This design was run with modified .lib files in place of the original ASAP7 PDK's. Gate delays, capacitances and power were changed (see the excerpt below), so these are not the results of the original ASAP7. The PDK's .lef, .gds and wire RC files are unchanged.

### src/rtl/div_pkg.sv
// Shared definitions for the restoring divider: FSM state encoding and default width.
package div_pkg;

    localparam int DIV_WIDTH_DEFAULT = 8;

    typedef enum logic [1:0] {
        S_IDLE = 2'd0,
        S_RUN  = 2'd1,
        S_DONE = 2'd2
    } div_state_e;

endpackage

### src/rtl/div_regfile.sv
// Working registers of the restoring divider: partial remainder A (WIDTH+1 bits),
// quotient/dividend shifter Q and divisor M, with load-start and load-step controls.
module div_regfile
    import div_pkg::*;
#(
    parameter int WIDTH = DIV_WIDTH_DEFAULT
) (
    input  logic             clk,
    input  logic             rstn,
    input  logic             i_load_start,
    input  logic             i_load_step,
    input  logic [WIDTH-1:0] i_dividend,
    input  logic [WIDTH-1:0] i_divisor,
    input  logic [WIDTH:0]   i_a_next,
    input  logic [WIDTH-1:0] i_q_next,
    output logic [WIDTH:0]   o_a,
    output logic [WIDTH-1:0] o_q,
    output logic [WIDTH-1:0] o_m
);

    logic [WIDTH:0]   r_a;
    logic [WIDTH-1:0] r_q;
    logic [WIDTH-1:0] r_m;

    // A load always wins over a step; the controller never asserts both.
    always_ff @(posedge clk or negedge rstn) begin
        if (!rstn) begin
            r_a <= '0;
            r_q <= '0;
            r_m <= '0;
        end else if (i_load_start) begin
            r_a <= '0;
            r_q <= i_dividend;
            r_m <= i_divisor;
        end else if (i_load_step) begin
            r_a <= i_a_next;
            r_q <= i_q_next;
        end
    end

    assign o_a = r_a;
    assign o_q = r_q;
    assign o_m = r_m;

endmodule

### src/rtl/restoring_divider.sv
// Multi-cycle restoring divider (one quotient bit per clock).
// Optional signed operation is enabled by defining RESTORING_DIVIDER_SIGNED_EN.
module restoring_divider
    import div_pkg::*;
#(
    parameter int WIDTH = DIV_WIDTH_DEFAULT
) (
    input  logic             clk,
    input  logic             rstn,
    input  logic             start,
`ifdef RESTORING_DIVIDER_SIGNED_EN
    input  logic             signed_mode,
`endif
    input  logic [WIDTH-1:0] dividend,
    input  logic [WIDTH-1:0] divisor,
    output logic             busy,
    output logic             done,
    output logic [WIDTH-1:0] quotient,
    output logic [WIDTH-1:0] remainder,
    output logic             div_by_zero,
    output div_state_e       dbg_state
);

    // Handshake: start is taken only in IDLE (operands sampled on that edge); busy is
    // high from the next cycle until the result cycle; done pulses one cycle with the
    // results, which then hold until the next completed division. No queuing.

    localparam int CW = $clog2(WIDTH + 1);
    localparam logic [CW-1:0] LAST = CW'(WIDTH);

    div_state_e       r_state;
    logic [CW-1:0]    r_cnt;
    logic             r_busy;
    logic             r_done;
    logic [WIDTH-1:0] r_quotient;
    logic [WIDTH-1:0] r_remainder;
    logic             r_div_by_zero;

    logic             w_load_start;
    logic             w_load_step;
    logic [WIDTH-1:0] w_ld_dividend;
    logic [WIDTH-1:0] w_ld_divisor;
    logic [WIDTH:0]   w_a;
    logic [WIDTH-1:0] w_q;
    logic [WIDTH-1:0] w_m;
    logic [WIDTH+1:0] w_a_shift;
    logic [WIDTH+1:0] w_diff;
    logic [WIDTH:0]   w_a_next;
    logic [WIDTH-1:0] w_q_next;
    logic [WIDTH-1:0] w_a_lo;
    logic             w_m_zero;
    logic [WIDTH-1:0] w_quo;
    logic [WIDTH-1:0] w_rem;

    assign w_load_start = (r_state == S_IDLE) && start;
    assign w_load_step  = (r_state == S_RUN) && (r_cnt != LAST);

`ifdef RESTORING_DIVIDER_SIGNED_EN
    logic w_neg_a;
    logic w_neg_b;
    logic r_neg_q;
    logic r_neg_r;

    // Magnitudes are loaded; signs are reapplied when the result is captured.
    assign w_neg_a       = signed_mode && dividend[WIDTH-1];
    assign w_neg_b       = signed_mode && divisor[WIDTH-1];
    assign w_ld_dividend = w_neg_a ? -dividend : dividend;
    assign w_ld_divisor  = w_neg_b ? -divisor : divisor;
`else
    assign w_ld_dividend = dividend;
    assign w_ld_divisor  = divisor;
`endif

    div_regfile #(.WIDTH(WIDTH)) u_regfile (
        .clk          (clk),
        .rstn         (rstn),
        .i_load_start (w_load_start),
        .i_load_step  (w_load_step),
        .i_dividend   (w_ld_dividend),
        .i_divisor    (w_ld_divisor),
        .i_a_next     (w_a_next),
        .i_q_next     (w_q_next),
        .o_a          (w_a),
        .o_q          (w_q),
        .o_m          (w_m)
    );

    // One extra guard bit keeps the borrow visible as the sign of the difference.
    assign w_a_shift = {w_a, w_q[WIDTH-1]};
    assign w_diff    = w_a_shift - {2'b00, w_m};
    assign w_a_next  = w_diff[WIDTH+1] ? w_a_shift[WIDTH:0] : w_diff[WIDTH:0];
    assign w_q_next  = {w_q[WIDTH-2:0], ~w_diff[WIDTH+1]};

    assign w_a_lo   = w_a[WIDTH-1:0];
    assign w_m_zero = (w_m == '0);

`ifdef RESTORING_DIVIDER_SIGNED_EN
    // A zero divisor keeps the raw all-ones quotient regardless of operand signs.
    assign w_quo = (r_neg_q && !w_m_zero) ? -w_q : w_q;
    assign w_rem = r_neg_r ? -w_a_lo : w_a_lo;
`else
    assign w_quo = w_q;
    assign w_rem = w_a_lo;
`endif

    always_ff @(posedge clk or negedge rstn) begin
        if (!rstn) begin
            r_state       <= S_IDLE;
            r_cnt         <= '0;
            r_busy        <= 1'b0;
            r_done        <= 1'b0;
            r_quotient    <= '0;
            r_remainder   <= '0;
            r_div_by_zero <= 1'b0;
`ifdef RESTORING_DIVIDER_SIGNED_EN
            r_neg_q       <= 1'b0;
            r_neg_r       <= 1'b0;
`endif
        end else begin
            r_done <= 1'b0;
            case (r_state)
                S_IDLE: begin
                    if (start) begin
                        r_state <= S_RUN;
                        r_cnt   <= '0;
                        r_busy  <= 1'b1;
`ifdef RESTORING_DIVIDER_SIGNED_EN
                        r_neg_q <= w_neg_a ^ w_neg_b;
                        r_neg_r <= w_neg_a;
`endif
                    end
                end
                S_RUN: begin
                    if (r_cnt == LAST) begin
                        r_state       <= S_DONE;
                        r_busy        <= 1'b0;
                        r_done        <= 1'b1;
                        r_quotient    <= w_quo;
                        r_remainder   <= w_rem;
                        r_div_by_zero <= w_m_zero;
                    end else begin
                        r_cnt <= r_cnt + 1'b1;
                    end
                end
                S_DONE: begin
                    r_state <= S_IDLE;
                end
                default: begin
                    r_state <= S_IDLE;
                end
            endcase
        end
    end

    assign busy        = r_busy;
    assign done        = r_done;
    assign quotient    = r_quotient;
    assign remainder   = r_remainder;
    assign div_by_zero = r_div_by_zero;
    assign dbg_state   = r_state;

endmodule
### config.mk
export PLATFORM = asap7
export DESIGN_NAME = restoring_divider
export DESIGN_NICKNAME = d
export VERILOG_FILES = /design/src/rtl/div_pkg.sv /design/src/rtl/div_regfile.sv /design/src/rtl/restoring_divider.sv
export SDC_FILE = /design/constraint.sdc
export NUM_CORES = 1
export LEC_CHECK = 0
export BC_NLDM_LIB_FILES = /design/modified/asap7sc7p5t_AO_RVT_FF_nldm_211120.lib /design/modified/asap7sc7p5t_INVBUF_RVT_FF_nldm_220122.lib /design/modified/asap7sc7p5t_OA_RVT_FF_nldm_211120.lib /design/modified/asap7sc7p5t_SIMPLE_RVT_FF_nldm_211120.lib /design/modified/asap7sc7p5t_SEQ_RVT_FF_nldm_220123.lib
export BUFFER_PORTS_ARGS = -buffer_cell BUFx2_ASAP7_75t_R
export CORE_UTILIZATION = 42
export CORNER = BC
export DETAILED_ROUTE_END_ITERATION = 10
export PLACE_DENSITY_LB_ADDON = 0.12
export SYNTH_ARGS = -nofsm -noshare
export SYNTH_HDL_FRONTEND = slang
export SYNTH_SLANG_ARGS = --single-unit
### constraint.sdc
# times in ps, capacitances in fF
create_clock -name clk -period 440 [get_ports clk]
set_input_delay 22 -clock clk [delete_from_list [all_inputs] [get_ports clk]]
set_output_delay 22 -clock clk [all_outputs]
set_load 2 [all_outputs]
### asap7_excerpts/config.mk
# From asap7/config.mk (excerpt)
# A value set with ?= is a default, which the design's own settings replace.
export DONT_USE_CELLS          = *x1p*_ASAP7* *xp*_ASAP7*
export DONT_USE_CELLS          += SDF* ICG*
export IO_PLACER_H             ?= M4
export IO_PLACER_V             ?= M5
export MIN_ROUTING_LAYER       ?= M2
export MIN_CLK_ROUTING_LAYER   ?= M4
export MAX_ROUTING_LAYER       ?= M7
### asap7_excerpts/tech.lef
# From asap7/lef/asap7_tech_1x_201209.lef (excerpt)
LAYER M1
  TYPE ROUTING ;
  DIRECTION VERTICAL ;
  PITCH 0.036 ;
  WIDTH 0.018 ;
END M1
LAYER M2
  TYPE ROUTING ;
  DIRECTION HORIZONTAL ;
  WIDTH 0.018 ;
  PITCH 0.045 0.036 ;
END M2
LAYER M3
  TYPE ROUTING ;
  DIRECTION VERTICAL ;
  PITCH 0.036 ;
  WIDTH 0.018 ;
END M3
LAYER M4
  TYPE ROUTING ;
  DIRECTION HORIZONTAL ;
  PITCH 0.048 ;
  WIDTH 0.024 ;
END M4
LAYER M5
  TYPE ROUTING ;
  DIRECTION VERTICAL ;
  PITCH 0.048 ;
  WIDTH 0.024 ;
END M5
LAYER M6
  TYPE ROUTING ;
  DIRECTION HORIZONTAL ;
  PITCH 0.064 ;
  WIDTH 0.032 ;
END M6
LAYER M7
  TYPE ROUTING ;
  DIRECTION VERTICAL ;
  PITCH 0.064 ;
  WIDTH 0.032 ;
  TYPE ROUTING ;
  DIRECTION VERTICAL ;
END M7
# From asap7/lef/asap7sc7p5t_28_R_1x_220121a.lef (excerpt)
SITE asap7sc7p5t
  CLASS CORE ;
  SIZE 0.054 BY 0.270 ;
END asap7sc7p5t
### asap7_excerpts/setRC.tcl
# From asap7/setRC.tcl (excerpt)
# Resistance in kohm and capacitance in fF, per um of wire. Final timing uses extracted values instead.
set_layer_rc -layer M2 -resistance 4.62311E-02 -capacitance 1.84542E-01
set_layer_rc -layer M3 -resistance 3.63251E-02 -capacitance 1.53955E-01
set_layer_rc -layer M4 -resistance 2.03083E-02 -capacitance 1.89434E-01
set_layer_rc -layer M5 -resistance 1.93005E-02 -capacitance 1.71593E-01
set_layer_rc -layer M6 -resistance 1.18619E-02 -capacitance 1.76146E-01
set_layer_rc -layer M7 -resistance 1.25311E-02 -capacitance 1.47030E-01
set_wire_rc -signal -resistance 3.23151E-02 -capacitance 1.73323E-01
set_wire_rc -clock -resistance 5.13971E-02 -capacitance 1.44549E-01
### asap7_excerpts/modified/cells.lib
/* modified .lib: these are not the original PDK's values */
/* Excerpt of the modified library that the flow read. It holds, for a selection of cell families,
   the type with the most instances after synthesis (run 1). It also covers part of the worst setup
   path after layout (run 1). Delay tables are given for some arcs of that path, cut to the rows and
   columns near its slews and loads. Of an arc's conditions, only those that set its delay on the
   path are kept. Further tables are examples, with their first few index points only. All files
   have the units and conditions of the first. Everything else is left out. */
/* /design/modified/asap7sc7p5t_AO_RVT_FF_nldm_211120.lib (modified) */
library (asap7sc7p5t_AO_RVT_FF_nldm_211120) {
  delay_model : table_lookup;
  capacitive_load_unit (1,ff);
  leakage_power_unit : "1pW";
  time_unit : "1ps";
  voltage_unit : "1V";
  input_threshold_pct_fall : 50;
  input_threshold_pct_rise : 50;
  nom_voltage : 0.77;
  output_threshold_pct_fall : 50;
  output_threshold_pct_rise : 50;
  slew_lower_threshold_pct_fall : 10;
  slew_lower_threshold_pct_rise : 10;
  slew_upper_threshold_pct_fall : 90;
  slew_upper_threshold_pct_rise : 90;
  lu_table_template (delay_template_7x7_x1) {
    variable_1 : input_net_transition;
    variable_2 : total_output_net_capacitance;
  }
  power_lut_template (power_template_7x7_x1) {
    variable_1 : input_transition_time;
    variable_2 : total_output_net_capacitance;
  }
  cell (AO21x1_ASAP7_75t_R) {
    area : 0.08748;
    leakage_power () {
      value : 77.0942;
    }
    pin (Y) {
      direction : output;
      function : "(A1 * A2) + (B)";
      internal_power () {
        related_pin : "B";
        when : "(!A1 * !A2)";
        rise_power (power_template_7x7_x1) {
          index_1 ("5, 10, 20");
          index_2 ("0.72, 1.44, 2.88");
          values ( \
            "0.134528, 0.140857, 0.146345", \
            "0.128069, 0.133276, 0.138957", \
            "0.124286, 0.129007, 0.135006" \
          );
        }
      }
    }
    pin (A1) {
      direction : input;
      capacitance : 0.880411;
    }
    pin (A2) {
      direction : input;
      capacitance : 0.900526;
    }
    pin (B) {
      direction : input;
      capacitance : 0.900937;
    }
  }
  cell (AO221x1_ASAP7_75t_R) {
    area : 0.1458;
    pin (Y) {
      direction : output;
      function : "(A1 * A2) + (B1 * B2) + (C)";
      timing () {
        related_pin : "A1";
        timing_sense : positive_unate;
        timing_type : combinational;
        when : "(A2 * !B1 * !B2 * !C)";
        cell_rise (delay_template_7x7_x1) {
          index_1 ("20, 40");
          index_2 ("1.44, 2.88, 5.76, 11.52");
          values ( \
            "26.8135, 31.1992, 39.1627, 54.4565", \
            "31.9914, 36.3843, 44.3529, 59.6784" \
          );
        }
      }
    }
    pin (A1) {
      direction : input;
      capacitance : 0.744645;
    }
    pin (A2) {
      direction : input;
      capacitance : 0.696101;
    }
    pin (B1) {
      direction : input;
      capacitance : 0.810018;
    }
    pin (B2) {
      direction : input;
      capacitance : 0.763372;
    }
    pin (C) {
      direction : input;
      capacitance : 0.758865;
    }
  }
}
/* /design/modified/asap7sc7p5t_INVBUF_RVT_FF_nldm_220122.lib (modified) */
library (asap7sc7p5t_INVBUF_RVT_FF_nldm_211120) {
  lu_table_template (delay_template_7x7_x1) {
    variable_1 : input_net_transition;
    variable_2 : total_output_net_capacitance;
  }
  power_lut_template (power_template_7x7_x1) {
    variable_1 : input_transition_time;
    variable_2 : total_output_net_capacitance;
  }
  cell (BUFx2_ASAP7_75t_R) {
    area : 0.0729;
    leakage_power () {
      value : 80.8901;
    }
    pin (Y) {
      direction : output;
      function : "A";
      timing () {
        related_pin : "A";
        timing_sense : positive_unate;
        timing_type : combinational;
        cell_rise (delay_template_7x7_x1) {
          index_1 ("5, 10");
          index_2 ("1.44, 2.88, 5.76");
          values ( \
            "19.8911, 23.476, 29.8327", \
            "22.2812, 25.8569, 32.2175" \
          );
        }
      }
    }
    pin (A) {
      direction : input;
      capacitance : 0.755925;
    }
  }
  cell (INVx1_ASAP7_75t_R) {
    area : 0.04374;
    leakage_power () {
      value : 38.161;
    }
    pin (Y) {
      direction : output;
      function : "!A";
      timing () {
        related_pin : "A";
        timing_sense : negative_unate;
        timing_type : combinational;
        cell_fall (delay_template_7x7_x1) {
          index_1 ("20, 40, 80");
          index_2 ("1.44, 2.88, 5.76");
          values ( \
            "8.73777, 12.3487, 18.2743", \
            "11.1944, 16.0771, 23.4349", \
            "14.2115, 20.6581, 30.6391" \
          );
        }
      }
      internal_power () {
        related_pin : "A";
        rise_power (power_template_7x7_x1) {
          index_1 ("5, 10, 20");
          index_2 ("0.72, 1.44, 2.88");
          values ( \
            "0.176409, 0.181685, 0.186014", \
            "0.169851, 0.173027, 0.17624", \
            "0.172142, 0.173383, 0.174418" \
          );
        }
      }
    }
    pin (A) {
      direction : input;
      capacitance : 0.765762;
    }
  }
}
/* /design/modified/asap7sc7p5t_OA_RVT_FF_nldm_211120.lib (modified) */
library (asap7sc7p5t_OA_RVT_FF_nldm_211120) {
  lu_table_template (delay_template_7x7_x1) {
    variable_1 : input_net_transition;
    variable_2 : total_output_net_capacitance;
  }
  cell (OA21x2_ASAP7_75t_R) {
    area : 0.10206;
    leakage_power () {
      value : 172.854;
    }
    pin (Y) {
      direction : output;
      function : "(A1 * B) + (A2 * B)";
    }
    pin (A1) {
      direction : input;
      capacitance : 0.828598;
    }
    pin (A2) {
      direction : input;
      capacitance : 0.868977;
    }
    pin (B) {
      direction : input;
      capacitance : 0.85267;
    }
  }
  cell (OA31x2_ASAP7_75t_R) {
    area : 0.2187;
    pin (Y) {
      direction : output;
      function : "(A1 * B1) + (A2 * B1) + (A3 * B1)";
      timing () {
        related_pin : "A1";
        timing_sense : positive_unate;
        timing_type : combinational;
        cell_rise (delay_template_7x7_x1) {
          index_1 ("20, 40, 80, 160");
          index_2 ("1.44, 2.88, 5.76");
          values ( \
            "27.1082, 30.0905, 35.0578", \
            "33.0193, 35.931, 40.7047", \
            "40.884, 43.9571, 49.0329", \
            "52.3854, 55.6708, 60.8743" \
          );
        }
      }
    }
    pin (A1) {
      direction : input;
      capacitance : 1.30899;
    }
    pin (A2) {
      direction : input;
      capacitance : 1.31476;
    }
    pin (A3) {
      direction : input;
      capacitance : 1.55264;
    }
    pin (B1) {
      direction : input;
      capacitance : 0.74526;
    }
  }
}
/* /design/modified/asap7sc7p5t_SIMPLE_RVT_FF_nldm_211120.lib (modified) */
library (asap7sc7p5t_SIMPLE_RVT_FF_nldm_250407) {
  lu_table_template (delay_template_7x7) {
    variable_1 : input_net_transition;
    variable_2 : total_output_net_capacitance;
  }
  cell (AND2x2_ASAP7_75t_R) {
    area : 0.08748;
    cell_leakage_power : 105.098;
    leakage_power () {
      value : 105.098;
    }
    pin (Y) {
      direction : output;
      function : "(A * B)";
      timing () {
        related_pin : "B";
        timing_sense : positive_unate;
        timing_type : combinational;
        cell_fall (delay_template_7x7) {
          index_1 ("10, 20, 40");
          index_2 ("1.44, 2.88");
          values ( \
            "21.1772, 24.2283", \
            "25.5267, 28.5569", \
            "32.0683, 35.2901" \
          );
        }
      }
    }
    pin (A) {
      direction : input;
      capacitance : 0.565527;
    }
    pin (B) {
      direction : input;
      capacitance : 0.577011;
    }
  }
  cell (FAx1_ASAP7_75t_R) {
    area : 0.20412;
    pin (CON) {
      direction : output;
      function : "(!A * !B) + (!A * !CI) + (!B * !CI)";
      timing () {
        related_pin : "CI";
        timing_sense : negative_unate;
        timing_type : combinational;
        when : "(!A * B)";
        cell_rise (delay_template_7x7) {
          index_1 ("5, 10, 20");
          index_2 ("1.44, 2.88");
          values ( \
            "14.4063, 20.6904", \
            "15.6102, 21.9395", \
            "18.1535, 24.4893" \
          );
        }
      }
    }
    pin (SN) {
      direction : output;
      function : "(A * B * !CI) + (A * !B * CI) + (!A * B * CI) + (!A * !B * !CI)";
    }
    pin (A) {
      direction : input;
      capacitance : 2.18631;
    }
    pin (B) {
      direction : input;
      capacitance : 2.39892;
    }
    pin (CI) {
      direction : input;
      capacitance : 1.76688;
    }
  }
  cell (MAJx2_ASAP7_75t_R) {
    area : 0.13122;
    cell_leakage_power : 244.909;
    leakage_power () {
      value : 244.909;
    }
    pin (Y) {
      direction : output;
      function : "(A * B) + (A * C) + (B * C)";
    }
    pin (A) {
      direction : input;
      capacitance : 0.706295;
    }
    pin (B) {
      direction : input;
      capacitance : 1.33825;
    }
    pin (C) {
      direction : input;
      capacitance : 1.15245;
    }
  }
  cell (NAND2x1_ASAP7_75t_R) {
    area : 0.08748;
    cell_leakage_power : 125.599;
    leakage_power () {
      value : 125.599;
    }
    pin (Y) {
      direction : output;
      function : "(!A) + (!B)";
      timing () {
        related_pin : "A";
        timing_sense : negative_unate;
        timing_type : combinational;
        cell_rise (delay_template_7x7) {
          index_1 ("5, 10");
          index_2 ("0.72, 1.44, 2.88");
          values ( \
            "10.159, 12.7819, 17.8806", \
            "12.3061, 14.9447, 20.0781" \
          );
        }
      }
    }
    pin (A) {
      direction : input;
      capacitance : 1.26241;
    }
    pin (B) {
      direction : input;
      capacitance : 1.26424;
    }
  }
  cell (NOR2x1_ASAP7_75t_R) {
    area : 0.08748;
    cell_leakage_power : 61.4697;
    leakage_power () {
      value : 61.4697;
    }
    pin (Y) {
      direction : output;
      function : "(!A * !B)";
      timing () {
        related_pin : "A";
        timing_sense : negative_unate;
        timing_type : combinational;
        cell_rise (delay_template_7x7) {
          index_1 ("5, 10, 20");
          index_2 ("0.72, 1.44");
          values ( \
            "5.56019, 7.10824", \
            "6.55892, 8.15638", \
            "7.8456, 9.75021" \
          );
        }
      }
    }
    pin (A) {
      direction : input;
      capacitance : 1.49253;
    }
    pin (B) {
      direction : input;
      capacitance : 1.51274;
    }
  }
  cell (OR3x1_ASAP7_75t_R) {
    area : 0.08748;
    cell_leakage_power : 89.5522;
    leakage_power () {
      value : 89.5522;
    }
    pin (Y) {
      direction : output;
      function : "(A) + (B) + (C)";
      timing () {
        related_pin : "A";
        timing_sense : positive_unate;
        timing_type : combinational;
        cell_rise (delay_template_7x7) {
          index_1 ("5, 10, 20");
          index_2 ("0.72, 1.44");
          values ( \
            "13.5803, 16.4099", \
            "15.4934, 18.3265", \
            "18.1065, 20.9804" \
          );
        }
      }
    }
    pin (A) {
      direction : input;
      capacitance : 0.679843;
    }
    pin (B) {
      direction : input;
      capacitance : 0.637714;
    }
    pin (C) {
      direction : input;
      capacitance : 0.672119;
    }
  }
  cell (TIEHIx1_ASAP7_75t_R) {
    area : 0.04374;
    cell_leakage_power : 1.11565;
    leakage_power () {
      value : 1.11565;
    }
    pin (H) {
      direction : output;
      function : "1";
    }
  }
  cell (XNOR2x2_ASAP7_75t_R) {
    area : 0.16038;
    cell_leakage_power : 165.171;
    leakage_power () {
      value : 165.171;
    }
    pin (Y) {
      direction : output;
      function : "(A * B) + (!A * !B)";
      timing () {
        related_pin : "A";
        timing_sense : non_unate;
        timing_type : combinational;
        cell_rise (delay_template_7x7) {
          index_1 ("5, 10, 20");
          index_2 ("1.44, 2.88, 5.76");
          values ( \
            "21.9794, 24.3829, 28.6979", \
            "23.2041, 25.6133, 29.924", \
            "25.3477, 27.7538, 32.0756" \
          );
        }
      }
    }
    pin (A) {
      direction : input;
      capacitance : 1.26622;
    }
    pin (B) {
      direction : input;
      capacitance : 1.18678;
    }
  }
}
/* /design/modified/asap7sc7p5t_SEQ_RVT_FF_nldm_220123.lib (modified) */
library (asap7sc7p5t_SEQ_RVT_FF_nldm_220123) {
  lu_table_template (delay_template_7x7) {
    variable_1 : input_net_transition;
    variable_2 : total_output_net_capacitance;
  }
  power_lut_template (passive_power_template_7x1) {
    variable_1 : input_transition_time;
  }
  cell (DFFASRHQNx1_ASAP7_75t_R) {
    area : 0.37908;
    leakage_power () {
      value : 196.391;
    }
    pin (QN) {
      direction : output;
      function : "IQN";
      timing () {
        related_pin : "CLK";
        timing_sense : non_unate;
        timing_type : rising_edge;
        cell_rise (delay_template_7x7) {
          index_1 ("20, 40, 80, 160");
          index_2 ("2.88, 5.76");
          values ( \
            "52.5627, 62.6289", \
            "56.6482, 66.7136", \
            "62.0005, 72.0598", \
            "68.9135, 78.9794" \
          );
        }
      }
    }
    pin (CLK) {
      direction : input;
      capacitance : 0.639003;
      internal_power () {
        when : "(!D * !RESETN * !SETN * !QN)";
        rise_power (passive_power_template_7x1) {
          index_1 ("5, 10");
          values ( \
            "0.538545, 0.530753" \
          );
        }
      }
    }
    pin (D) {
      direction : input;
      capacitance : 0.791755;
    }
    pin (RESETN) {
      direction : input;
      capacitance : 1.01969;
    }
    pin (SETN) {
      direction : input;
      capacitance : 1.47886;
    }
    ff (IQN,IQNN) {
      clear : "!SETN";
      clocked_on : "CLK";
      next_state : "!D";
      preset : "!RESETN";
    }
  }
}
The following results are with the modified .lib, not the original.
# Use of the excerpt's cells after synthesis (run 1)
[synth_cell_usage]
columns = ["cell_type", "count", "area_um2"]
rows = [
  ["DFFASRHQNx1", 50, 18.954],
  ["INVx1", 47, 2.056],
  ["AO21x1", 34, 2.974],
  ["OA21x2", 19, 1.939],
  ["AND2x2", 18, 1.575],
  ["NAND2x1", 18, 1.575],
  ["BUFx2", 9, 0.656],
  ["XNOR2x2", 6, 0.962],
  ["OR3x1", 6, 0.525],
  ["NOR2x1", 5, 0.437],
  ["AO221x1", 4, 0.583],
  ["MAJx2", 3, 0.394],
  ["OA31x2", 1, 0.219],
  ["FAx1", 1, 0.204],
  ["TIEHIx1", 1, 0.044],
  ["types not in the excerpt (26)", 76, 9.521],
  ["all cells", 298, 42.617],
]

# Worst setup path after layout (run 1), arc by arc
# Loads are pin plus wire capacitance. Wire resistance can move a delay away from a plain table lookup.
[layout_launch]
path_type = "register to register"
launch_clk_at_ps = 76.8
[layout_path_arcs]
columns = ["cell_type", "pins", "edges", "wire_delay_in_ps", "input_slew_ps", "load_cap_fF", "arc_delay_ps", "t_out_ps"]
rows = [
  ["DFFASRHQNx1", "CLK->QN", "rise->rise", 0.0, 62.2, 3.68, 62.3, 139.2],
  ["INVx1", "A->Y", "rise->fall", 0.2, 34.0, 2.44, 13.5, 152.9],
  ["AND2x2", "B->Y", "fall->fall", 0.1, 17.3, 1.90, 25.3, 178.2],
  ["FAx1", "CI->CON", "fall->rise", 0.1, 12.1, 2.19, 19.4, 197.7],
  ["AO21x1", "B->Y", "rise->rise", 0.1, 37.0, 2.86, 22.4, 220.2],
  ["AO221x1", "A1->Y", "rise->rise", 0.2, 21.1, 3.36, 32.7, 253.1],
  ["AO211x2", "A2->Y", "rise->rise", 0.1, 25.4, 3.88, 28.2, 281.5],
  ["AND3x2", "B->Y", "rise->rise", 0.3, 17.0, 14.96, 58.8, 340.6],
  ["OA31x2", "A1->Y", "rise->rise", 0.9, 70.7, 0.85, 37.8, 379.3],
  ["AO221x1", "C->Y", "rise->rise", 0.1, 9.7, 0.95, 15.7, 395.1],
]
[layout_path_end]
arrival_time_ps = 395.2
required_time_ps = 499.3
path_slack_ps = 104.1

The following results are with the modified .lib, not the original.
==> impl_metrics.json, run 1 <==
{
  "status": "finished clean",
  "ant_nets": 0,
  "antenna_cells": 0,
  "crit_family": "compound AO/OA/AOI/OAI gates",
  "final-hold-violation-count": 0,
  "seq_area_frac_synth_pct": 44.5,
  "grt_first_pass_wirelength_mm": 1.42,
  "dieArea_um2": 146,
  "yosys_register_bits": 50,
  "rsz0062_at_grt": "false",
  "finClkSkew_ps": 9.17,
  "required_ps": 499,
  "drt_iter0_drc": 72,
  "period_minus_slack_ps": 336,
  "clk_pin_slew_ps": 62,
  "area_growth_syn_to_layout_pct": 23.3,
  "regToRegEndpoint": "u_regfile.o_a[5]$_DFFE_PN0P_",
  "hpwlAfterDp_um": 628,
  "r2r_start": "u_regfile.o_m[0]$_DFFE_PN0P_",
  "wl_per_cell_um": 1.71,
  "async_reset_ff_share_pct": 100,
  "grt_max_degree": 28,
  "clockRootBuffer": "BUFx2",
  "ios": 40,
  "routed_wirelength_um": 857,
  "cp_slowest_cell": "DFFASRHQNx1",
  "clk-insertion-delay-late_ps": 77,
  "hold_path_depth": 4,
  "drv_slew": 0,
  "ir_drop_mv": 8.52,
  "rows": 37,
  "fin_nets": 445,
  "fin_setup_tns_ps": 0,
  "worst_slack_ps": 104,
  "cts_tree": "done",
  "worstPathMaxFanout": 11,
  "drt_pass1_iterations": 4,
  "hold_path_end": "u_regfile.o_q[0]$_DFFE_PN0P_",
  "fin_crit_sh_pct": 76.3,
  "clock_sinks": 50,
  "gp_congestion": 0.539,
  "grt_pass1_vias": 2974,
  "cts_hold_buf": 41,
  "max_freq_mhz": 2980,
  "grt.total_usage_pct": 7.45,
  "die_h_um": 12.1,
  "tightest_slew_ps": 143,
  "crit_start": "u_regfile.o_m[0]$_DFFE_PN0P_",
  "avgSynthCellArea_um2": 0.143,
  "ff2ff_setup_slack_ps": 104,
  "coreArea_um2": 100,
  "crit_arrival_ps": 395,
  "leakage_uw": 0.0279,
  "place_ws_ps": 116,
  "synth_top_flop_cell": "DFFASRHQNx1",
  "yosys_warnings": 1,
  "die_w_um": 12.1,
  "synth_cell_types": 41,
  "fin_hold_ws_ps": 3.87,
  "powerDensity_mw_per_mm2": 31600,
  "cts_max_level": 2,
  "ff2ff_path_depth": 9,
  "cts_setup_buffers": 0,
  "min_from": "dividend[0]",
  "cts_resized": 0,
  "crit_buf_inv": 1,
  "vias": 3161,
  "end_kind": "register",
  "relSlewSlack_pct": 55.5,
  "cts_buffers": 5,
  "cap_violations": 0,
  "port_buffers": 39,
  "hold_path.class": "in -> reg",
  "startpoint_type": "register",
  "grt-ovfl-total": 0,
  "crit_chain": "INVx1 > AND2x2 > FAx1 > AO21x1 > AO221x1 > AO211x2 > AND3x2 > OA31x2 > AO221x1",
  "syn-cell-area_um2": 42.6,
  "synth_cells": 298,
  "clockBufferDepth": 2,
  "drive_gt1_share_pct": 39.4,
  "num-fill-cells": 581,
  "setup_violations": 0,
  "slowest_delay_ps": 62,
  "setup.worst_path.class": "reg -> reg",
  "drc": 0,
  "via_per_inst": 6.32,
  "start_util_pct": 42.5,
  "critical_path.most_common_cell": "AO221x1"
}
==> cell families (layout without fill, tap and decap cells) <==
group / Yosys count / after routing / synth area share, %
AO/OA/AOI/OAI: 95 / 95 / 26.3
XOR/XNOR: 6 / 6 / 2.26
adder cells (fa/ha/maj): 4 / 4 / 1.40
buffers and inverters: 64 / 143 / 8.07
flip-flops: 50 / 50 / 44.5
other: 1 / 50 / 0.103
AND/OR/NAND/NOR: 78 / 78 / 17.4
==> worst max-delay path by stage <==
stage	end	slack, ps	cells past startpoint
floorplan	u_regfile.o_a[7]$_DFFE_PN0P_	125	10
global placement	u_regfile.o_a[7]$_DFFE_PN0P_	121	9
detailed placement	u_regfile.o_a[0]$_DFFE_PN0P_	116	9
CTS	u_regfile.o_a[5]$_DFFE_PN0P_	108	9
global route	u_regfile.o_a[5]$_DFFE_PN0P_	97	9
finish	u_regfile.o_a[5]$_DFFE_PN0P_	104	9
==> power breakdown <==
group          leakage [uW]  switching (uW)  internal (uW)
Clock              0.000359            66.6           34.6
Combinational        0.0215             463            526
Sequential          0.00598            94.3            477
==> cell usage after synthesis (3+ instances only) <==
| cell type | count | area (um^2) |
|---|---|---|
| OA21x2 | 19 | 1.94 |
| XNOR2x2 | 6 | 0.962 |
| OR2x2 | 3 | 0.262 |
| AO31x2 | 3 | 0.700 |
| AO22x1 | 5 | 0.656 |
| DFFASRHQNx1 | 50 | 19.0 |
| INVx1 | 47 | 2.06 |
| INVx2 | 4 | 0.233 |
| MAJx2 | 3 | 0.394 |
| BUFx2 | 9 | 0.656 |
| OR3x1 | 6 | 0.525 |
| OAI21x1 | 6 | 0.700 |
| OA211x2 | 10 | 1.17 |
| AO211x2 | 4 | 0.933 |
| AO21x1 | 34 | 2.97 |
| NAND2x1 | 18 | 1.57 |
| AND2x2 | 18 | 1.57 |
| AO221x1 | 4 | 0.583 |
| AOI211x1 | 3 | 0.525 |
| AND4x1 | 6 | 0.612 |
| NOR2x1 | 5 | 0.437 |
| AND3x1 | 9 | 0.787 |
==> final cells by class <==
class	count	area (um^2)	share of cell area [%]
tap	74	2.16	4.11
clock buffer	7	0.510	0.971
clock inverter	1	0.0875	0.166
sequential	50	19.0	36.1
timing repair buffer	84	6.18	11.8
inverter	51	2.29	4.36
tie	50	2.19	4.16
multi-input combinational	183	20.2	38.4
==> layout by cell type, fill, tap and decap left out, types with 9 or more instances in the layout <==
cell type,synthesis,routed
BUFx2,9,87
DFFASRHQNx1,50,50
TIEHIx1,1,50
INVx1,47,47
AO21x1,34,34
OA21x2,19,19
AND2x2,18,18
NAND2x1,18,18
OA211x2,10,10
AND3x1,9,9
==> tightest hold or removal path, stage by stage <==
cell and delay, ps:
BUFx2 16, BUFx2 20, BUFx2 21, AO221x1 19
==> routing by layer <==
layer / global-route usage, % / vias up / wire (um)
M7: 0 / - / 0
M6: 0 / 0 / 0
M5: 1.79 / 0 / 23
M4: 2.11 / 29 / 58
M3: 15.3 / 144 / 421
M2: 17.2 / 1771 / 354
M1: - / 1217 / -
==> registers in the layout (all words and copies together) (netlist names) <==
register and count:
u_regfile.o_a 9, quotient 8, remainder 8, u_regfile.o_m 8, u_regfile.o_q 8, r_cnt 4
dbg_state 2, busy 1, div_by_zero 1, done 1
==> metrics by stage <==
stage / instance area, um^2 / total power (uW) / std cells / util (%)
2_1_floorplan: 44.8 / 1440 / 347 / -
3_3_place_gp: 49.0 / 1520 / 451 / 48.8
3_5_place_dp: 49.0 / 1530 / 451 / 48.8
4_1_cts: 52.5 / 1660 / 500 / 52.4
5_1_grt: 52.5 / 1710 / 500 / 52.4
6_report: 52.5 / 1660 / 500 / 52.4
(Power assumes the default switching activity.)
==> inputs of run 2 (changes only) <==
==> constraint.sdc (replaced) <==
# times in ps, capacitances in fF
create_clock -name clk -period 272 [get_ports clk]
set_input_delay 13.6 -clock clk [delete_from_list [all_inputs] [get_ports clk]]
set_output_delay 13.6 -clock clk [all_outputs]
set_load 2 [all_outputs]
The following results are with the modified .lib, not the original.
==> run 2 against run 1 <==
Net effect: the run now ends with negative setup slack unresolved; final cell count up 9.2%; critical path depth is 1 lower; die area unchanged; clock power up 140%; largest cell class unchanged; critical endpoint is now u_regfile.o_a[7]$_DFFE_PN0P_; worst hold slack improved by 0.13 ps; final area up 10%.
==> impl_metrics.json, run 2 (synthesis gave the netlist of run 1 again) <==
{
  "final-hold-violation-count": 0,
  "switching_share_pct": 35.2,
  "ir_drop_mv": 13.6,
  "cp-endpoint": "u_regfile.o_a[7]$_DFFE_PN0P_",
  "crit_buf_inv": 0,
  "drt_iter0_drc": 93,
  "drv_slew": 0,
  "relSlewSlack_pct": 68.7,
  "die_h_um": 12.1,
  "via_per_inst": 6.13,
  "cts_max_level": 2,
  "clockRootBuffer": "BUFx2",
  "p_clk_share_pct": 7.6,
  "combPwrFrac_pct": 63.7,
  "clk-insertion-delay-late_ps": 78,
  "status": "complete, but fails checks",
  "setup_violations": 9,
  "rsz0062_at_grt": "true",
  "leakage_uw": 0.0325,
  "routed_wirelength_um": 914,
  "rows": 37,
  "vias": 3348,
  "ff2ff_setup_slack_ps": -34,
  "pwr-share-seq_pct": 28.6,
  "hpwlAfterDp_um": 670,
  "grt-ovfl-total": 0,
  "startpoint_type": "register",
  "place.detailed.instances": 490,
  "fin_nets": 491,
  "wl_per_cell_um": 1.67,
  "regToRegEndpoint": "u_regfile.o_a[7]$_DFFE_PN0P_",
  "end_kind": "register",
  "cp_slowest_cell": "OR4x2",
  "power.internal_uw": 2020,
  "mostFrequentLayoutCells": "BUFx2 (90), DFFASRHQNx1 (50), TIEHIx1 (50)",
  "slowest_delay_ps": 61,
  "final_common_cell": "BUFx2",
  "worstPathMaxFanout": 6,
  "max_freq_mhz": 3270,
  "cap_violations": 0,
  "powerDensity_mw_per_mm2": 53800,
  "largest_reg_flops": 9,
  "grt_max_degree": 23,
  "crit_family": "simple AND/OR/NAND/NOR gates",
  "gp_congestion": 0.565,
  "setup.worst_path.class": "reg -> reg",
  "cts_buffers": 5,
  "period_minus_slack_ps": 306,
  "worst_slack_ps": -33.7,
  "finClkSkew_ps": 8.87,
  "dieArea_um2": 146,
  "clockBufferDepth": 2,
  "required_ps": 348,
  "crit_arrival_ps": 382,
  "grt.total_usage_pct": 8.01,
  "ios": 40,
  "final_cells": 546,
  "final_core_util_pct": 57.6,
  "drc": 0,
  "grt_pass1_vias": 3264,
  "drive_gt1_share_pct": 46.4,
  "finalInstanceArea_um2": 57.8,
  "p_sw_uw": 1090,
  "ff2ff_path_depth": 8,
  "path_depth": 8,
  "r2r_start": "u_regfile.o_q[7]$_DFFE_PN0P_",
  "crit_start": "u_regfile.o_q[7]$_DFFE_PN0P_",
  "clock_sinks": 50,
  "crit_chain": "AND2x4 > FAx1 > AO21x2 > AOI211x1 > OR4x2 > AND3x4 > AO32x1 > OR3x2",
  "drt_pass1_iterations": 3,
  "coreArea_um2": 100,
  "antenna_cells": 0,
  "cts_tree": "done",
  "grt_first_pass_wirelength_mm": 1.54,
  "clk_pin_slew_ps": 65,
  "area_growth_syn_to_layout_pct": 35.7,
  "fin_crit_sh_pct": 112,
  "ant_nets": 0,
  "port_buffers": 39,
  "die_w_um": 12.1,
  "hold_path.class": "in -> reg",
  "tightest_slew_ps": 100,
  "failed_checks": "negative setup slack",
  "start_util_pct": 42.5,
  "dpl_cell_area_um2": 52.7
}
[run 2: worst register-to-register path: cells and delay by family (launching register included)]
kind,cells,stage delay [ps]
DFF,1,61
adders and majority gates,1,18
AOI/OAI and AO/OA,3,63
and+or+nand+nor,4,163
[run 2: repair_timing]
action / 4_1_cts / 5_1_grt
hold buffers: 45 / 1
gates resized for setup: 4 / 4
setup buffers: 0 / 1
setup endpoints to repair: 9 / 15
endpoints found under the hold margin: 32 / 1
gates cloned: 1 / 0
pin swaps: 6 / 5
[run 2: layout make-up]
class | instances | area, um^2
Tie cell | 50 | 2.19
Multi-Input combinational cell | 184 | 20.7
Fill cell | 555 | 42.5
Inverter | 51 | 2.29
Sequential cell | 50 | 19.0
Clock buffer | 7 | 0.860
Clock inverter | 1 | 0.321
Tap cell | 74 | 2.16
Timing Repair Buffer | 129 | 10.4
[run 2: power by group through the flow]
stage / registers, uW / logic [uW] / clock network (uW)
after global placement: 899 / 1830 / 0
after floorplan: 901 / 1440 / 0
after global routing: 902 / 2050 / 248
final: 891 / 1980 / 238
after detailed placement: 901 / 1840 / 0
after CTS: 892 / 1970 / 242
[run 2: per-stage QoR]
stage / hold slack (ps) / power, uW / setup WS, ps / setup TNS (ps)
floorplan: -3.98 / 2340 / -41.0 / -192
global placement: 35.6 / 2730 / -31.6 / -167
detailed placement: 35.9 / 2750 / -35.7 / -198
CTS: 0.329 / 3100 / -35.5 / -237
global route: 0.241 / 3210 / -41.7 / -308
finish: 4.00 / 3110 / -33.7 / -232
[run 2: worst min path at each step]
stage | startpoint | to | slack [ps] | cells past startpoint
after floorplan | rstn | busy$_DFFE_PN0P_ | -4 | 0
final | divisor[0] | u_regfile.o_m[0]$_DFFE_PN0P_ | 4 | 5
after global routing | divisor[0] | u_regfile.o_m[0]$_DFFE_PN0P_ | 0.2 | 5
after global placement | divisor[5] | u_regfile.o_m[5]$_DFFE_PN0P_ | 36 | 2
after CTS | rstn | quotient[2]$_DFFE_PN0P_ | 0.3 | 4
after detailed placement | divisor[5] | u_regfile.o_m[5]$_DFFE_PN0P_ | 36 | 2
[run 2: metal layers]
metal | global-route usage (%) | wire [um] | part of all wire, % | vias up
M7 | 0 | 0 | 0 | -
M6 | 0 | 0 | 0 | 0
M5 | 1.76 | 19 | 2.1 | 0
M4 | 1.86 | 82 | 9.0 | 25
M3 | 16.8 | 460 | 50 | 151
M2 | 18.7 | 350 | 38 | 1861
M1 | - | - | - | 1311
==> inputs of run 3 (changes only) <==
--- a/config.mk
+++ b/config.mk
@@ -10,7 +10,10 @@
 export CORE_UTILIZATION = 42
 export CORNER = BC
 export DETAILED_ROUTE_END_ITERATION = 10
+export GPL_ROUTABILITY_DRIVEN = 0
 export PLACE_DENSITY_LB_ADDON = 0.12
+export RECOVER_POWER = 50
+export SKIP_CTS_REPAIR_TIMING = 1
 export SYNTH_ARGS = -nofsm -noshare
 export SYNTH_HDL_FRONTEND = slang
 export SYNTH_SLANG_ARGS = --single-unit
The following results are with the modified .lib, not the original.
==> run 3 against run 2 <==
Net effect: the flow still finishes with violations (negative setup slack); sequential power about the same; via count is 0.24% lower; critical path depth unchanged; clock skew increased by 0.56 ps; routed wire length rose by 0.88%; first-iteration DRC count decreased by 14%; worst hold slack hardly changed; non-clock buffer count shrank 1.
==> impl_metrics.json, run 3 (synthesis gave the netlist of run 1 again) <==
{
  "status": "complete, but fails checks",
  "failed_checks": "negative setup slack",
  "vias": 3340,
  "place_ws_ps": -35.7,
  "grt_max_degree": 23,
  "period_minus_slack_ps": 308,
  "drive_gt1_share_pct": 45.9,
  "largest_reg_flops": 9,
  "ir_drop_mv": 13.1,
  "ant_nets": 0,
  "wl_per_cell_um": 1.69,
  "start_util_pct": 42.5,
  "routed_wirelength_um": 922,
  "clk-insertion-delay-late_ps": 78,
  "max_freq_mhz": 3250,
  "fin_nets": 490,
  "coreArea_um2": 100,
  "dpl_cell_area_um2": 52.7,
  "setup.worst_path.class": "reg -> reg",
  "relSlewSlack_pct": 55.6,
  "mostFrequentLayoutCells": "BUFx2 (92), DFFASRHQNx1 (50), TIEHIx1 (50)",
  "end_kind": "register",
  "dieArea_um2": 146,
  "rows": 37,
  "setup_violations": 9,
  "rsz0062_at_grt": "true",
  "grt.total_usage_pct": 7.61,
  "port_buffers": 39,
  "tightest_slew_ps": 142,
  "die_h_um": 12.1,
  "cts_tree": "done",
  "required_ps": 349,
  "powerDensity_mw_per_mm2": 53400,
  "cts_max_level": 2,
  "finalInstanceArea_um2": 57.6,
  "drt_pass1_iterations": 4,
  "antenna_cells": 0,
  "ios": 40,
  "hold_path.class": "in -> reg",
  "clockRootBuffer": "BUFx2",
  "finClkSkew_ps": 9.43,
  "drc": 0,
  "clock_sinks": 50,
  "drt_iter0_drc": 80,
  "hold_path_depth": 5,
  "num-fill-cells": 564,
  "worstPathMaxFanout": 6,
  "area_growth_syn_to_layout_pct": 35.1,
  "fin_crit_sh_pct": 113,
  "die_w_um": 12.1,
  "clockBufferDepth": 2,
  "total_power_uw": 3070,
  "grt_first_pass_wirelength_mm": 1.46,
  "ff2ff_setup_slack_ps": -36,
  "startpoint_type": "register",
  "hpwlAfterDp_um": 670,
  "cts_buffers": 5,
  "final-hold-violation-count": 0,
  "cap_violations": 0,
  "leakage_uw": 0.0322,
  "clk_pin_slew_ps": 64,
  "ff2ff_path_depth": 8,
  "worst_slack_ps": -35.9,
  "final_common_cell": "BUFx2",
  "final_core_util_pct": 57.4,
  "grt-ovfl-total": 0,
  "drv_slew": 0,
  "grt_pass1_vias": 3017,
  "via_per_inst": 6.13,
  "crit_arrival_ps": 385
}
[run 3: cell count changes in the layout (fill, tap and decap cells not counted), sizes merged]
| cell | before | now |
|---|---|---|
| BUF | 136 | 135 |
[run 3: worst max-delay path, stage by stage (launching register included)]
cell and delay [ps]:
DFFASRHQNx1 60, AND2x4 28, FAx1 18, AO21x2 21, AOI211x1 16, OR4x2 61
AND3x4 44, AO32x1 27, OR3x2 31
[run 3: final timing paths]
path | start | end
worst max-delay path | u_regfile.o_q[7]$_DFFE_PN0P_ | u_regfile.o_a[7]$_DFFE_PN0P_
worst min-delay path | divisor[0] | u_regfile.o_m[0]$_DFFE_PN0P_
worst max register to register | u_regfile.o_q[7]$_DFFE_PN0P_ | u_regfile.o_a[7]$_DFFE_PN0P_
worst min register to register | r_cnt[3]$_DFFE_PN0P_ | r_cnt[3]$_DFFE_PN0P_
max in group asynchronous | rstn | remainder[3]$_DFFE_PN0P_
min in group asynchronous | rstn | u_regfile.o_m[5]$_DFFE_PN0P_
[run 3: where the power goes]
part	total, uW	internal [uW]	switching [uW]
Combinational	1940	1090	851
Clock	238	121	117
Sequential	892	774	118
Total	3070	1990	1090
[run 3: layout make-up]
class                           instances  area, um^2  area share (%)
Clock buffer                            7       0.860            1.49
Sequential cell                        50        19.0            32.9
Tap cell                               74        2.16            3.75
Clock inverter                          1       0.321           0.557
Inverter                               51        2.29            3.97
Tie cell                               50        2.19            3.80
Timing Repair Buffer                  128        10.2            17.7
Multi-Input combinational cell        184        20.6            35.8
[run 3: metal layers]
metal / vias up / wire length [um] / global-route usage, %
M1: 1308 / - / -
M2: 1848 / 350 / 18.1
M3: 156 / 470 / 15.3
M4: 28 / 83 / 1.95
M5: 0 / 18 / 1.93
M6: 0 / 0 / 0
M7: - / 0 / 0
[run 3: through the flow]
step / TNS, ps / hold slack, ps / std cells
floorplan: -192 / -3.98 / 347
global placement: -167 / 35.6 / 490
detailed placement: -198 / 35.9 / 490
CTS: -273 / -57.0 / 498
global route: -319 / -0.232 / 545
finish: -244 / 4.04 / 545
